--- config.mk ---
export PLATFORM = asap7
export DESIGN_NAME = time_set_controller
export DESIGN_NICKNAME = d
export VERILOG_FILES = /design/src/rtl/time_set_pkg.sv /design/src/rtl/button_debounce.sv /design/src/rtl/time_set_controller.sv
export SDC_FILE = /design/constraint.sdc
export NUM_CORES = 1
export LEC_CHECK = 0
export BUFFER_PORTS_ARGS = -buffer_cell BUFx2_ASAP7_75t_R
export CAP_MARGIN = 20
export CORE_UTILIZATION = 32
export CORNER = WC
export DETAILED_ROUTE_END_ITERATION = 7
export MAX_ROUTING_LAYER = M5
export PLACE_DENSITY = 0.59
export SETUP_SLACK_MARGIN = 10.0
export SLEW_MARGIN = 20
export SYNTH_ARGS = -nofsm -noshare
export SYNTH_HDL_FRONTEND = slang
export SYNTH_SLANG_ARGS = --single-unit
export TNS_END_PERCENT = 100
--- constraint.sdc ---
# times in ps, capacitances in fF
create_clock -name Clock -period 565 [get_ports Clock]
set_clock_uncertainty 5 [all_clocks]
set_input_delay 56.5 -clock Clock [delete_from_list [all_inputs] [get_ports Clock]]
set_output_delay 56.5 -clock Clock [all_outputs]
set_load 10 [all_outputs]
--- src/rtl/time_set_pkg.sv ---
// Shared types and default constants for the time-set controller.
package time_set_pkg;

  typedef enum logic [1:0] {
    IDLE,
    HOLD,
    REPEAT
  } set_state_t;

  typedef enum logic {
    MIN,
    HOUR
  } owner_t;

  localparam int TICKS_PER_MIN_DEF = 12000;
  localparam int DEBOUNCE_CYC_DEF  = 4;
  localparam int REPEAT_DELAY_DEF  = 100;
  localparam int REPEAT_PERIOD_DEF = 20;
  localparam int PRESC_W           = 14;

endpackage

--- src/rtl/button_debounce.sv ---
// Two-flop synchronizer followed by a level debouncer for one raw push button.
module button_debounce
  import time_set_pkg::*;
#(
  parameter int DEBOUNCE_CYC = DEBOUNCE_CYC_DEF
) (
  input  logic clk,
  input  logic rst_n,
  input  logic raw,
  output logic level
);

  localparam int CW = (DEBOUNCE_CYC > 1) ? $clog2(DEBOUNCE_CYC) : 1;
  localparam logic [CW-1:0] CNT_MAX = CW'(DEBOUNCE_CYC - 1);

  logic          sync1;
  logic          sync2;
  logic [CW-1:0] cnt;

  // NOTE: non-blocking assignments make every flop see pre-edge values, which the sync chain relies on.
  always_ff @(posedge clk) begin
    if (!rst_n) begin
      sync1 <= 1'b0;
      sync2 <= 1'b0;
      cnt   <= '0;
      level <= 1'b0;
    end else begin
      sync1 <= raw;
      sync2 <= sync1;
      // Any sample that agrees with the current level restarts the run.
      if (sync2 != level) begin
        if (cnt == CNT_MAX) begin
          level <= sync2;
          cnt   <= '0;
        end else begin
          cnt <= cnt + 1'b1;
        end
      end else begin
        cnt <= '0;
      end
    end
  end

endmodule

--- src/rtl/time_set_controller.sv ---
// Minute prescaler plus button-driven set FSM with auto-repeat for a clock sequencer.
// Optional: SECONDS_CLEAR_ON_SET_EN makes each minute-set pulse restart the prescaler.
module time_set_controller
  import time_set_pkg::*;
#(
  parameter int TICKS_PER_MIN = TICKS_PER_MIN_DEF,
  parameter int DEBOUNCE_CYC  = DEBOUNCE_CYC_DEF,
  parameter int REPEAT_DELAY  = REPEAT_DELAY_DEF,
  parameter int REPEAT_PERIOD = REPEAT_PERIOD_DEF
) (
  input  logic Clock,
  input  logic nReset,
  input  logic BtnMin,
  input  logic BtnHour,
  output logic Tick,
  output logic SyncMinOut,
  output logic SyncHourOut,
  output logic Setting
);

  localparam int RMAX = (REPEAT_DELAY > REPEAT_PERIOD) ? REPEAT_DELAY : REPEAT_PERIOD;
  localparam int RW   = $clog2(RMAX + 1);
  localparam logic [RW-1:0]      DELAY_MAX  = RW'(REPEAT_DELAY - 1);
  localparam logic [RW-1:0]      PERIOD_MAX = RW'(REPEAT_PERIOD - 1);
  localparam logic [PRESC_W-1:0] TICK_MAX   = PRESC_W'(TICKS_PER_MIN - 1);

  logic min_level;
  logic hour_level;

  button_debounce #(.DEBOUNCE_CYC(DEBOUNCE_CYC)) u_min_db (
    .clk   (Clock),
    .rst_n (nReset),
    .raw   (BtnMin),
    .level (min_level)
  );

  button_debounce #(.DEBOUNCE_CYC(DEBOUNCE_CYC)) u_hour_db (
    .clk   (Clock),
    .rst_n (nReset),
    .raw   (BtnHour),
    .level (hour_level)
  );

  set_state_t         state_q, state_d;
  owner_t             owner_q, owner_d;
  logic [RW-1:0]      rep_cnt_q, rep_cnt_d;
  logic [PRESC_W-1:0] presc_q, presc_d;
  logic               tick_pend_q, tick_pend_d;
  logic               pulse;
  logic               owner_level;
  logic               sync_min_d, sync_hour_d, tick_d;
  logic               wrap, tick_req;

  // NOTE: every always_comb output gets a default first, so no path can infer a latch.
  always_comb begin
    state_d     = state_q;
    owner_d     = owner_q;
    rep_cnt_d   = rep_cnt_q;
    pulse       = 1'b0;
    owner_level = (owner_q == HOUR) ? hour_level : min_level;

    case (state_q)
      IDLE: begin
        // HOUR is tested first so it wins a simultaneous press.
        if (hour_level) begin
          state_d   = HOLD;
          owner_d   = HOUR;
          rep_cnt_d = '0;
          pulse     = 1'b1;
        end else if (min_level) begin
          state_d   = HOLD;
          owner_d   = MIN;
          rep_cnt_d = '0;
          pulse     = 1'b1;
        end
      end
      HOLD: begin
        if (!owner_level) begin
          state_d = IDLE;
        end else if (rep_cnt_q == DELAY_MAX) begin
          state_d   = REPEAT;
          rep_cnt_d = '0;
          pulse     = 1'b1;
        end else begin
          rep_cnt_d = rep_cnt_q + 1'b1;
        end
      end
      REPEAT: begin
        if (!owner_level) begin
          state_d = IDLE;
        end else if (rep_cnt_q == PERIOD_MAX) begin
          rep_cnt_d = '0;
          pulse     = 1'b1;
        end else begin
          rep_cnt_d = rep_cnt_q + 1'b1;
        end
      end
      default: state_d = IDLE;
    endcase

    sync_min_d  = pulse && (owner_d == MIN);
    sync_hour_d = pulse && (owner_d == HOUR);

    // A tick that collides with a set pulse slips one cycle via tick_pend.
    wrap        = (presc_q == TICK_MAX);
    presc_d     = wrap ? '0 : presc_q + 1'b1;
    tick_req    = wrap || tick_pend_q;
    tick_d      = tick_req && !pulse;
    tick_pend_d = tick_req && pulse;
`ifdef SECONDS_CLEAR_ON_SET_EN
    if (sync_min_d) begin
      presc_d     = '0;
      tick_d      = 1'b0;
      tick_pend_d = 1'b0;
    end
`else
`endif
  end

  always_ff @(posedge Clock) begin
    if (!nReset) begin
      state_q     <= IDLE;
      owner_q     <= MIN;
      rep_cnt_q   <= '0;
      presc_q     <= '0;
      tick_pend_q <= 1'b0;
      Tick        <= 1'b0;
      SyncMinOut  <= 1'b0;
      SyncHourOut <= 1'b0;
      Setting     <= 1'b0;
    end else begin
      state_q     <= state_d;
      owner_q     <= owner_d;
      rep_cnt_q   <= rep_cnt_d;
      presc_q     <= presc_d;
      tick_pend_q <= tick_pend_d;
      Tick        <= tick_d;
      SyncMinOut  <= sync_min_d;
      SyncHourOut <= sync_hour_d;
      Setting     <= (state_d != IDLE);
    end
  end

endmodule

Word level (Yosys, flattened, before mapping)
Cells that the tools add are included.
Widths: inputs -> output; s select.

word-level totals
  output and inout bits = 4
  input bits = 4
  logic and storage cells = 76
  register bits = 39

cells by class
  bitwise logic cells = 4
  add/sub/neg operators = 4
  equal/unequal tests = 12
  reduce and logical (&&, ||, !) cells = 15
  multiplexer cells = 24

operators with widths
  kind                   number
  $mux 7                 6
  $pmux 7 s3             1
  $add 14x1->14 const B  1
  $eq 14x14->1 const B   1
  $mux 1                 10
  $mux 2                 5
  $add 7x1->7 const B    1
  $eq 7x5->1 const B     1
  $eq 7x7->1 const B     1
  $eq 2x2->1 const B     3
  $pmux 2 s3             1
  $reduce_or 3->1        2
  $add 2x1->2 const B    2
  $logic_and 1x1->1      4
  $ne 2x2->1 const B     2
  $not 1->1              4
  $reduce_and 2->1       2
  $reduce_and 4->1       1
  $ne 3x1->1 const B     1
  $pmux 1 s3             1
  $reduce_bool 3->1      1
  $eq 2x1->1 const B     1
  $logic_not 2->1        1
  $ne 1x1->1             2
  other kinds (4)        4

Longest topological paths before layout
Gate-level depths: netlist of the first run.

  depth after elaboration = 6
  depth in mapped cells = 6
  gate-level depth less buffers = 5

By module
From an unflattened synthesis of the first run, not the netlist that was laid out.

second synthesis, totals
  cells, all modules = 171
  area, all modules = 24.232 µm²

modules (own cells, without submodules)
  module               seq. area each (µm²)  cells an instance  instances  area an instance (µm²)
  time_set_controller  8.456                 135                1          18.779
  button_debounce      1.458                 18                 2          2.726

Worst setup path before layout of the first run
No wires, ideal clock.

  path kind = register to register
  from = register presc_q[0]
  to = register presc_q[13]
  required time = 532.5 ps
  buffers on the path = 0
  arrival time = 412.6 ps
  setup time = 27.5 ps
  path slack = 119.9 ps
  clock period less this slack = 445.1 ps
  stages on the path, launching flop included = 6
  cells stage by stage = DFFHQNx1 -> OR5x2 -> OR3x2 -> OR4x1 -> XOR2x2 -> AND2x4

on the way
  cells in the longest elaborated chain, start to end = 2
  elaborated cells between the ends (all ways) = 3
  classes of those cells = add/sub: 1; eq/ne: 1; reduce/logical: 1

ends and longest elaborated chain
  what                                                   line                        source
  start: declaration                                     time_set_controller.sv:47   logic [PRESC_W-1:0] presc_q, presc_d;
  start signal: assignment                               time_set_controller.sv:135  presc_q <= presc_d;
  branches (longest 2 deep; another with $add 14x1->14)  -

Several ways; the timed one is not identified.
A chain may end at the register's enable or synchronous reset.

Worst setup path after layout of the first run
Ends and elaborated chain as after synthesis.

==> results of run 1 <==
cells in the final DEF (no fill, tap or decap):
cell type	n
AND2x2	14
OR3x2	1
OR4x1	4
XNOR2x2	1
XOR2x2	8
AOI21x1	4
BUFx2	16
AND3x1	16
OR3x1	9
OR5x2	1
AOI221x1	2
INVx1	16
OR2x2	6
NOR3x1	1
AND4x1	3
OAI21x1	11
DFFHQNx1	39
AND5x1	1
AO221x1	1
OA21x2	4
OR5x1	1
AND2x4	1
OA211x2	1
NOR2x1	4
NAND2x1	12
OR2x4	1
AO21x1	2
AND3x2	2
AO32x1	1
cells by family after synthesis:
| family | synth area share |
|---|---|
| XOR/XNOR | 0.0599 |
| buffers and inverters | 0.0418 |
| AO/OA/AOI/OAI | 0.130 |
| AND/OR/NAND/NOR | 0.297 |
| flip-flops | 0.472 |
layer usage:
metal | part of all wire | wire length, µm | global-route usage
M2 | 0.47 | 148 | 0.0883
M3 | 0.44 | 139 | 0.0644
M4 | 0.063 | 20 | 0.0191
M5 | 0.022 | 7 | 0.0150
M6 | 0 | 0 | -
M7 | 0 | 0 | -
final cells by class:
| class | count | share of cell area |
|---|---|---|
| multi-input combinational | 112 | 0.438 |
| timing repair buffer | 10 | 0.0272 |
| clock buffer | 6 | 0.0163 |
| inverter | 16 | 0.0262 |
| sequential | 39 | 0.425 |
| tap | 62 | 0.0676 |
sequential cells by signal, indices dropped and copies added (netlist names):
| signal | cells |
|---|---|
| SyncMinOut | 1 |
| u_hour_db.sync1 | 1 |
| u_min_db.sync2 | 1 |
| u_min_db.cnt | 2 |
| Setting | 1 |
| rep_cnt_q | 7 |
| u_hour_db.cnt | 2 |
| u_min_db.level | 1 |
| owner_q | 1 |
| state_q | 2 |
| presc_q | 14 |
| SyncHourOut | 1 |
| u_hour_db.level | 1 |
| Tick | 1 |
| u_min_db.sync1 | 1 |
| tick_pend_q | 1 |
| u_hour_db.sync2 | 1 |
path summary, 6_finish.rpt:
kind	endpoint	slack (ps)	cells past startpoint
setup / recovery	presc_q[13]	99	5
hold / removal	u_hour_db.sync1	23	3
setup reg to reg	presc_q[13]	99	5
hold reg to reg	u_hour_db.sync2	67	1
cells in the mapped netlist:
library cell / count
DFFHQNx1: 39
AND3x1: 16
INVx1: 16
AND2x2: 14
NAND2x1: 12
OAI21x1: 11
OR3x1: 9
XOR2x2: 8
OR2x2: 6
AOI21x1: 4
NOR2x1: 4
OA21x2: 4
OR4x1: 4
AND4x1: 3
BUFx2: 3
AND3x2: 2
AO21x1: 2
AOI221x1: 2
AND2x4: 1
AND5x1: 1
AO221x1: 1
AO32x1: 1
BUFx3: 1
NOR3x1: 1
OA211x2: 1
OR2x4: 1
OR3x2: 1
OR5x1: 1
OR5x2: 1
XNOR2x2: 1
power by group through the flow:
stage	Clock [W]	Combinational, W	Sequential (W)
CTS	0.0000281	0.00000365	0.0000656
finish	0.0000271	0.00000361	0.0000656
floorplan	0	0.00000307	0.0000683
global placement	0	0.00000351	0.0000683
detailed placement	0	0.00000347	0.0000684
global route	0.0000300	0.00000382	0.0000656
stage by stage:
step	total power [W]	cells
finish	0.0000963	245
global route	0.0000995	245
CTS	0.0000973	245
detailed placement	0.0000718	237
global placement	0.0000718	237
floorplan	0.0000714	171
worst reg2reg max path: cells and delay by family (launching register included):
kind	cells	stage delay (ps)
AND/OR/NAND/NOR	4	276
XOR/XNOR	1	56
flip-flops	1	110
==> flow_summary.rst, run 1 <==
.. list-table::
   :header-rows: 1

   * - Metric
     - Value
   * - Setup WS post-layout
     - 99.5 ps
   * - Peak clock frequency supported by timing
     - 2150 MHz
   * - Gate Count Post-Synth
     - around 170
   * - Sink count of the clock tree
     - 39
   * - P&R area growth vs syn
     - 11.1%
   * - Antenna diode instance count
     - 0
   * - Net switching fraction of the power
     - 0.218
   * - Register cell area after layout
     - 11.4 µm²
   * - I/O pins
     - 8
   * - Relative contribution of the clock network to total power
     - 0.281
   * - Largest area contributor in the netlist
     - DFFHQNx1
   * - Cell area reported after detailed placement
     - around 26 µm²
   * - Data arrival time of the critical path
     - 517 ps
   * - FF-to-FF Start
     - presc_q[0]
   * - Design area
     - 26.8 µm²
   * - Start point of the worst hold path
     - BtnHour
   * - Routability congestion estimate
     - 0.563
   * - Combined area of the multi-input logic cells
     - 11.7 µm²
   * - Delay of the slowest cell on the worst path
     - 110 ps
   * - Total number of nets in the final design
     - 188
   * - Detailed-route wire length per cell
     - 1.29 µm
   * - Buffers and inverters on the worst path
     - 0
   * - Launch point of the worst path
     - presc_q[0]
   * - Max Fanout on Critical Path
     - 6
   * - Post-route DRC violation count
     - 0
   * - Horizontal extent of the die
     - 10.7 µm
   * - Setup TNS after final layout
     - 0 ps
   * - Cells along the critical path
     - OR5x2 -> OR3x2 -> OR4x1 -> XOR2x2 -> AND2x4
   * - H-tree depth reported by CTS
     - 2
   * - Switching power
     - 0.0000210 W
   * - Result of the run
     - finished clean
   * - DRT antenna net count
     - 0
   * - Avg Cell Area, Syn
     - about 0.14 µm²
   * - Clock slew at the register clock pins of the worst setup and hold paths
     - 49 ps
   * - Overall die area
     - 114 µm²
   * - Transition time at the pin with the least slew margin
     - around 130 ps
   * - Number of vias per cell after detailed routing
     - 5.69
   * - Worst-Skew Late Latency
     - 77 ps
   * - Total leakage power
     - 325 nW
   * - Inserted Clock Buffers
     - 5
   * - CP max-delay cell
     - DFFHQNx1
   * - First-pass GRT wire length
     - 547 µm
   * - Share of post-route cells with drive strength above 1
     - 0.306
   * - Count of filler cells inserted in the layout
     - 352
   * - Count of standard-cell rows
     - 31
   * - Period utilisation layout
     - 0.824
   * - Total track usage
     - 0.0492
   * - Number of global-route vias before repair
     - between 1,000 and 1,500
   * - Initial Util
     - 0.333
   * - Die Ht
     - 10.7 µm
   * - Cells taking the most area after synthesis
     - DFFHQNx1 (47%), AND3x1 (5.8%), OAI21x1 (5.3%), XOR2x2 (5.3%), AND2x2 (5.1%)
   * - Number of buffers added on ports
     - 7
   * - Setup-violating endpoint count in the final report
     - 0
   * - Seq cells post-synth
     - 39
   * - Worst vdd ir
     - 0.00101 V
   * - 1st-iter DRT viols
     - 15
   * - Endpoint kind of the worst setup timing path
     - register
   * - Slew margin rel.
     - 0.581
   * - Resize count post-CTS
     - 0
   * - Path category of the worst min-delay check
     - in2reg
   * - Number of buffers added to fix hold violations after cts
     - 2
   * - Total internal power
     - 0.0000749 W
   * - Post-synth cell types
     - 30
   * - Portion of total power attributed to sequential cells
     - 0.681
   * - Total iterations of the first detailed-routing run
     - 3
   * - RSZ-0062 raised after global routing
     - false
   * - Area share of the leading cell type in the synthesized netlist
     - 0.472
   * - Data required time of the worst path
     - 617 ps
   * - Minimum clock period after layout
     - 466 ps
   * - Type of the worst setup path
     - reg2reg
   * - Max-slew violation count
     - 0
   * - Via count
     - 1,395
   * - Gr ovfl total
     - 0
   * - Number of setup buffers added after CTS
     - 0
   * - Delay-heaviest family, CP
     - simple AND/OR/NAND/NOR gates
   * - Maximum number of buffers from clock root to sink
     - 2
   * - Post-synthesis instance area
     - 24.1 µm²
   * - Power density of the placed cells
     - 3600 mW/mm²
   * - Area of the core
     - 72.3 µm²
   * - Fraction of the yosys area taken by sequential cells
     - 0.472
   * - WHS
     - ~23 ps
   * - Post-layout utilization of the core
     - 0.370
   * - Max-cap violations
     - 0
   * - TritonCTS clock tree
     - done
   * - Category of the worst setup path launch point
     - register
   * - YS warnings
     - 1
   * - Total half-perimeter wirelength after legalization and detailed placement
     - approximately 230 µm
   * - Combinational share of power
     - 0.037
   * - Library cell used as clock root buffer
     - BUFx2
   * - Syn nets
     - 175
   * - Hold Vio Cnt, Final
     - 0
   * - Pre-CTS worst setup slack
     - 106 ps
   * - Final routed wirelength across all metal layers
     - 315 µm
   * - Maximum number of pins on one net before global-route repair
     - 19
Power figures use the tool's default switching activity.
==> run 2: changes to the inputs <==
- clock period: 565 -> 470 ps (I/O delays scaled with it)
==> run 2 against run 1 <==
  * Cell area grew 2.3%
  * Die area is the same
  * Via count shrank 2.0%
  * Routed wire length grew 1.6%
  * Global-route usage is essentially flat
  * Clock-buffer cell count grew 1
==> flow_summary.rst, run 2 (synthesized netlist as in run 1, its figures left out) <==
.. list-table::
   :header-rows: 1

   * - Metric
     - Value
   * - Via count
     - 1,367
   * - Number of global-route vias before repair
     - 1,330
   * - Path category of the worst min-delay check
     - in2reg
   * - Max-slew violation count
     - 0
   * - Total leakage power
     - 335 nW
   * - Maximum number of buffers from clock root to sink
     - 2
   * - Launch point of the worst path
     - presc_q[3]
   * - Inserted Clock Buffers
     - 5
   * - I/O pins
     - 8
   * - Antenna diode instance count
     - 0
   * - Data arrival time of the critical path
     - 503 ps
   * - Period utilisation layout
     - 0.956
   * - Clock slew at the register clock pins of the worst setup and hold paths
     - 60 ps
   * - Detailed-route wire length per cell
     - 1.27 µm
   * - P&R area growth vs syn
     - 13.6%
   * - Initial Util
     - 0.333
   * - Most frequent standard cell in the layout excluding fill and tap cells
     - DFFHQNx1
   * - Total half-perimeter wirelength after legalization and detailed placement
     - 227 µm
   * - Register cell area after layout
     - around 11 µm²
   * - Count of standard-cell rows
     - 31
   * - Endpoint kind of the worst setup timing path
     - register
   * - Commonest cells after routing, fill and taps aside
     - DFFHQNx1 (39), BUFx2 (19), INVx1 (16), AND3x1 (16), AND2x2 (14)
   * - Setup-violating endpoint count in the final report
     - 0
   * - First-pass GRT wire length
     - 548 µm
   * - H-tree depth reported by CTS
     - 2
   * - FF-to-FF Start
     - presc_q[3]
   * - Max Fanout on Critical Path
     - 6
   * - Horizontal extent of the die
     - 10.7 µm
   * - Result of the run
     - finished clean
   * - Slew margin rel.
     - 0.576
   * - Top Registers
     - presc_q: 14 flops, rep_cnt_q: 7 flops
   * - DRT antenna net count
     - 0
   * - 1st-iter DRT viols
     - 23
   * - Max-cap violations
     - 0
   * - Portion of total power attributed to sequential cells
     - 0.611
   * - Hold Vio Cnt, Final
     - 0
   * - Depth of the worst register-to-register path
     - 5
   * - Gr ovfl total
     - 0
   * - Total track usage
     - 0.0491
   * - R2R Setup Slk
     - 21 ps
   * - Overall die area
     - 114 µm²
   * - Count of filler cells inserted in the layout
     - approximately 340
   * - Die Ht
     - 10.7 µm
   * - Data required time of the worst path
     - between 500 and 600 ps
   * - Largest reg by FF count
     - presc_q
   * - Post-route DRC violation count
     - 0
   * - Peak clock frequency supported by timing
     - 2220 MHz
   * - Critical register-to-register path endpoint
     - presc_q[13]
   * - Total number of nets in the final design
     - 192
   * - Pre-CTS worst setup slack
     - 32.9 ps
   * - RSZ-0062 raised after global routing
     - false
   * - Setup WS post-layout
     - around 21 ps
   * - Destination of the critical timing path
     - presc_q[13]
   * - Number of flip-flops under the largest register name
     - 14
   * - WHS
     - roughly 11 ps
   * - Maximum number of pins on one net before global-route repair
     - 19
   * - Number of buffers added on ports
     - 7
   * - Worst-Skew Late Latency
     - approximately 81 ps
   * - Combinational share of power
     - 0.041
   * - Sink count of the clock tree
     - 39
   * - Combined area of the multi-input logic cells
     - 11.7 µm²
   * - Total internal power
     - between 0.00009 and 0.0001 W
   * - Total iterations of the first detailed-routing run
     - 3
   * - Setup TNS after final layout
     - 0 ps
   * - Category of the worst setup path launch point
     - register
   * - Relative contribution of the clock network to total power
     - 0.349
   * - Number of vias per cell after detailed routing
     - 5.45
   * - Minimum clock period after layout
     - 449 ps
   * - Net switching fraction of the power
     - 0.222
   * - Routability congestion estimate
     - about 0.57
   * - Power density of the placed cells
     - 4700 mW/mm²
   * - Worst vdd ir
     - 0.000996 V
   * - Type of the worst setup path
     - reg2reg
   * - Share of post-route cells with drive strength above 1
     - 0.328
   * - Transition time at the pin with the least slew margin
     - 136 ps
   * - TritonCTS clock tree
     - done
   * - Library cell used as clock root buffer
     - BUFx2
   * - Number of setup buffers added after CTS
     - 0
   * - Final routed wirelength across all metal layers
     - approximately 320 µm
   * - Switching power
     - 0.0000286 W
   * - Area of the core
     - 72.3 µm²
[run 2: cell count changes in the layout (fill, tap and decap cells not counted)]
cell / before / now
BUFx2: 16 / 19
BUFx4f: 0 / 1
BUFx10: 0 / 1
INVx3: 0 / 1
[run 2: worst min-delay path by stage]
stage | to | slack (ps) | cells past startpoint | start
2_1_floorplan | u_hour_db.sync1 | 52 | 1 | BtnHour
3_3_place_gp | u_hour_db.sync2 | 67 | 1 | u_hour_db.sync1
3_5_place_dp | u_hour_db.sync2 | 68 | 1 | u_hour_db.sync1
4_1_cts | u_hour_db.sync1 | 4 | 3 | BtnHour
5_1_grt | u_hour_db.cnt[1] | 7 | 2 | nReset
6_report | presc_q[3] | 11 | 2 | nReset
[run 2: per-layer routing]
layer | routed length (µm) | share of wire | vias to the layer above | track usage
M4 | 18 | 0.056 | 9 | 0.0166
M7 | 0 | 0 | - | -
M6 | 0 | 0 | 0 | -
M2 | 149 | 0.47 | 709 | 0.0864
M5 | 7 | 0.022 | 0 | 0.0150
M1 | - | - | 613 | -
M3 | 144 | 0.45 | 36 | 0.0677
[run 2: per-stage QoR]
stage | std cells | utilization | power (W) | instance area [µm²]
floorplan | 171 | - | 0.0000857 | 24.1
global placement | 239 | 0.364 | 0.0000867 | 26.3
detailed placement | 239 | 0.364 | 0.0000867 | 26.3
CTS | 249 | 0.376 | 0.000130 | 27.2
global route | 251 | 0.378 | 0.000133 | 27.4
finish | 251 | 0.378 | 0.000129 | 27.4
[run 2: final cells by class]
cell class,instances,area share
timing repair buffer,14,0.0373
clock inverter,1,0.00266
clock buffer,7,0.0250
multi-input combinational,112,0.428
tap,62,0.0661
inverter,16,0.0256
sequential,39,0.416
[run 2: critical path: stages, from the launching register on]
cell	delay, ps
DFFHQNx1	100
OR5x2	100
OR3x2	70
OR4x1	70
XOR2x2	55
AND2x4	26
[run 2: timing repair]
| item | in CTS | in global routing |
|---|---|---|
| gates resized for setup | 0 | 0 |
| hold buffers | 2 | 2 |
| hold endpoints to repair | 2 | 2 |
[run 2: power by group through the flow]
stage / logic, W / registers (W) / clock network (W)
6_report: 0.00000522 / 0.0000785 / 0.0000448
5_1_grt: 0.00000546 / 0.0000786 / 0.0000485
4_1_cts: 0.00000506 / 0.0000785 / 0.0000460
3_5_place_dp: 0.00000482 / 0.0000818 / 0
3_3_place_gp: 0.00000483 / 0.0000818 / 0
2_1_floorplan: 0.00000365 / 0.0000821 / 0
==> run 3: changes to the inputs <==
- CORE_UTILIZATION: 32 -> 45
- PLACE_DENSITY: 0.59 -> 0.74
==> run 3 against run 2 <==
  * Clock power is 17% higher
  * Critical path depth stayed put
  * Utilization is 15 points higher
  * Combinational power hardly changed
  * Register-to-register slack hardly changed
  * Highest routed layer unchanged
==> flow_summary.rst, run 3 (synthesized netlist as in run 1, its figures left out) <==
.. list-table::
   :header-rows: 1

   * - Metric
     - Value
   * - Result of the run
     - finished clean
   * - Total number of nets in the final design
     - 192
   * - Data required time of the worst path
     - 523 ps
   * - Transition time at the pin with the least slew margin
     - around 130 ps
   * - Resize count post-CTS
     - 0
   * - First-pass GRT wire length
     - 566 µm
   * - P&R area growth vs syn
     - 13.2%
   * - Sink count of the clock tree
     - 39
   * - Type of the worst setup path
     - reg2reg
   * - Library cell used as clock root buffer
     - BUFx2
   * - Gr ovfl total
     - 0
   * - Total iterations of the first detailed-routing run
     - 2
   * - Slew margin rel.
     - 0.579
   * - Sum of M3 wire segment lengths after detailed routing
     - about 180 µm
   * - Data arrival time of the critical path
     - 502 ps
   * - Endpoint kind of the worst setup timing path
     - register
   * - Post-route DRC violation count
     - 0
   * - Antenna diode instance count
     - 0
   * - Max-cap violations
     - 0
   * - Total half-perimeter wirelength after legalization and detailed placement
     - 247 µm
   * - Number of vias per cell after detailed routing
     - 5.91
   * - Final routed wirelength across all metal layers
     - 329 µm
   * - Commonest cells after routing, fill and taps aside
     - DFFHQNx1 (39), BUFx2 (19), INVx1 (16), AND3x1 (16), AND2x2 (14)
   * - Overall die area
     - 86.8 µm²
   * - Area of the core
     - approximately 51 µm²
   * - Number of buffers added to fix hold violations after cts
     - 2
   * - Max-slew violation count
     - 0
   * - Power density of the placed cells
     - 5000 mW/mm²
   * - Number of setup buffers added after CTS
     - 0
   * - Horizontal extent of the die
     - 9.32 µm
   * - Tot Pwr
     - 0.000136 W
   * - Setup WS post-layout
     - 21.2 ps
   * - Pre-CTS worst setup slack
     - 30.8 ps
   * - Number of flip-flops under the largest register name
     - 14
   * - Count of standard-cell rows
     - 26
   * - Hold Vio Cnt, Final
     - 0
   * - Setup TNS after final layout
     - 0 ps
   * - Detailed-route wire length per cell
     - 1.37 µm
   * - Total leakage power
     - 340 nW
   * - Most frequent standard cell in the layout excluding fill and tap cells
     - DFFHQNx1
   * - Maximum number of pins on one net before global-route repair
     - 19
   * - H-tree depth reported by CTS
     - 2
   * - Total track usage
     - 0.0649
   * - Wire length on M4
     - 17 µm
   * - Path category of the worst min-delay check
     - in2reg
   * - Worst vdd ir
     - between 0.0015 and 0.002 V
   * - Routability congestion estimate
     - 0.510
   * - Peak clock frequency supported by timing
     - 2230 MHz
   * - Inserted Clock Buffers
     - 5
   * - Minimum clock period after layout
     - 449 ps
   * - Largest reg by FF count
     - presc_q
   * - Share of post-route cells with drive strength above 1
     - 0.328
   * - Count of filler cells inserted in the layout
     - 272
   * - Post-route M2 wirelength
     - 128 µm
   * - TritonCTS clock tree
     - done
   * - 1st-iter DRT viols
     - 11
   * - Maximum number of buffers from clock root to sink
     - 2
   * - I/O pins
     - 8
   * - Via count
     - 1,424
   * - Period utilisation layout
     - 0.955
   * - RSZ-0062 raised after global routing
     - false
   * - Worst-Skew Late Latency
     - 80 ps
   * - Initial Util
     - 0.471
   * - Category of the worst setup path launch point
     - register
   * - DRT antenna net count
     - 0
   * - Setup-violating endpoint count in the final report
     - 0
   * - Max Fanout on Critical Path
     - 6
   * - Number of buffers added on ports
     - 7
   * - Die Ht
     - about 9.3 µm
   * - Number of global-route vias before repair
     - between 1,000 and 1,500
   * - Clock slew at the register clock pins of the worst setup and hold paths
     - 59 ps
   * - Top Registers
     - presc_q: 14 flops, rep_cnt_q: 7 flops
   * - WHS
     - 10.7 ps
## run 3: cell count changes in the layout (fill, tap and decap cells not counted)
cell,previous run,this run
INVx3,1,2
BUFx10,1,0
BUFx4f,1,0
BUFx24,0,1
## run 3: worst max-delay path, stage by stage (launching register included)
cell and delay [ps]:
DFFHQNx1 104, OR5x2 97, OR3x2 71, OR4x1 70, XOR2x2 56, AND2x4 26
## run 3: report_power, final
group	internal [W]	switching, W
Clock	0.0000267	0.0000259
Sequential	0.0000778	0.000000657
Combinational	0.00000259	0.00000242
## run 3: final cells by class
class / instances / area, µm² / share of cell area
Sequential cell: 39 / 11.4 / 0.417
Inverter: 16 / 0.700 / 0.0257
Clock buffer: 6 / 0.802 / 0.0294
Tap cell: 52 / 1.52 / 0.0556
Multi-Input combinational cell: 112 / 11.7 / 0.429
Timing Repair Buffer: 14 / 1.02 / 0.0374
Clock inverter: 2 / 0.146 / 0.00535
## run 3: per-layer routing
layer / share of wire / vias to the layer above / track usage
M1: - / 613 / -
M3: 0.54 / 37 / 0.109
M5: 0.018 / 0 / 0.0162
M6: 0 / 0 / -
M2: 0.39 / 763 / 0.0989
M7: 0 / - / -
M4: 0.052 / 11 / 0.0173
## run 3: final timing paths
kind                                       from               to  cells after the start  slack [ps]
worst max-delay path                 presc_q[2]      presc_q[13]                      5          21
worst min-delay path                     nReset  u_min_db.cnt[1]                      2          11
worst min register to register  u_hour_db.sync1  u_hour_db.sync2                      1          67
worst max register to register       presc_q[2]      presc_q[13]                      5          21
## run 3: stage by stage
stage | area (µm²) | util | std cells
floorplan | 24.1 | - | 171
global placement | 26.0 | 0.509 | 229
detailed placement | 26.0 | 0.509 | 229
CTS | 27.1 | 0.530 | 239
global route | 27.3 | 0.533 | 241
finish | 27.3 | 0.533 | 241
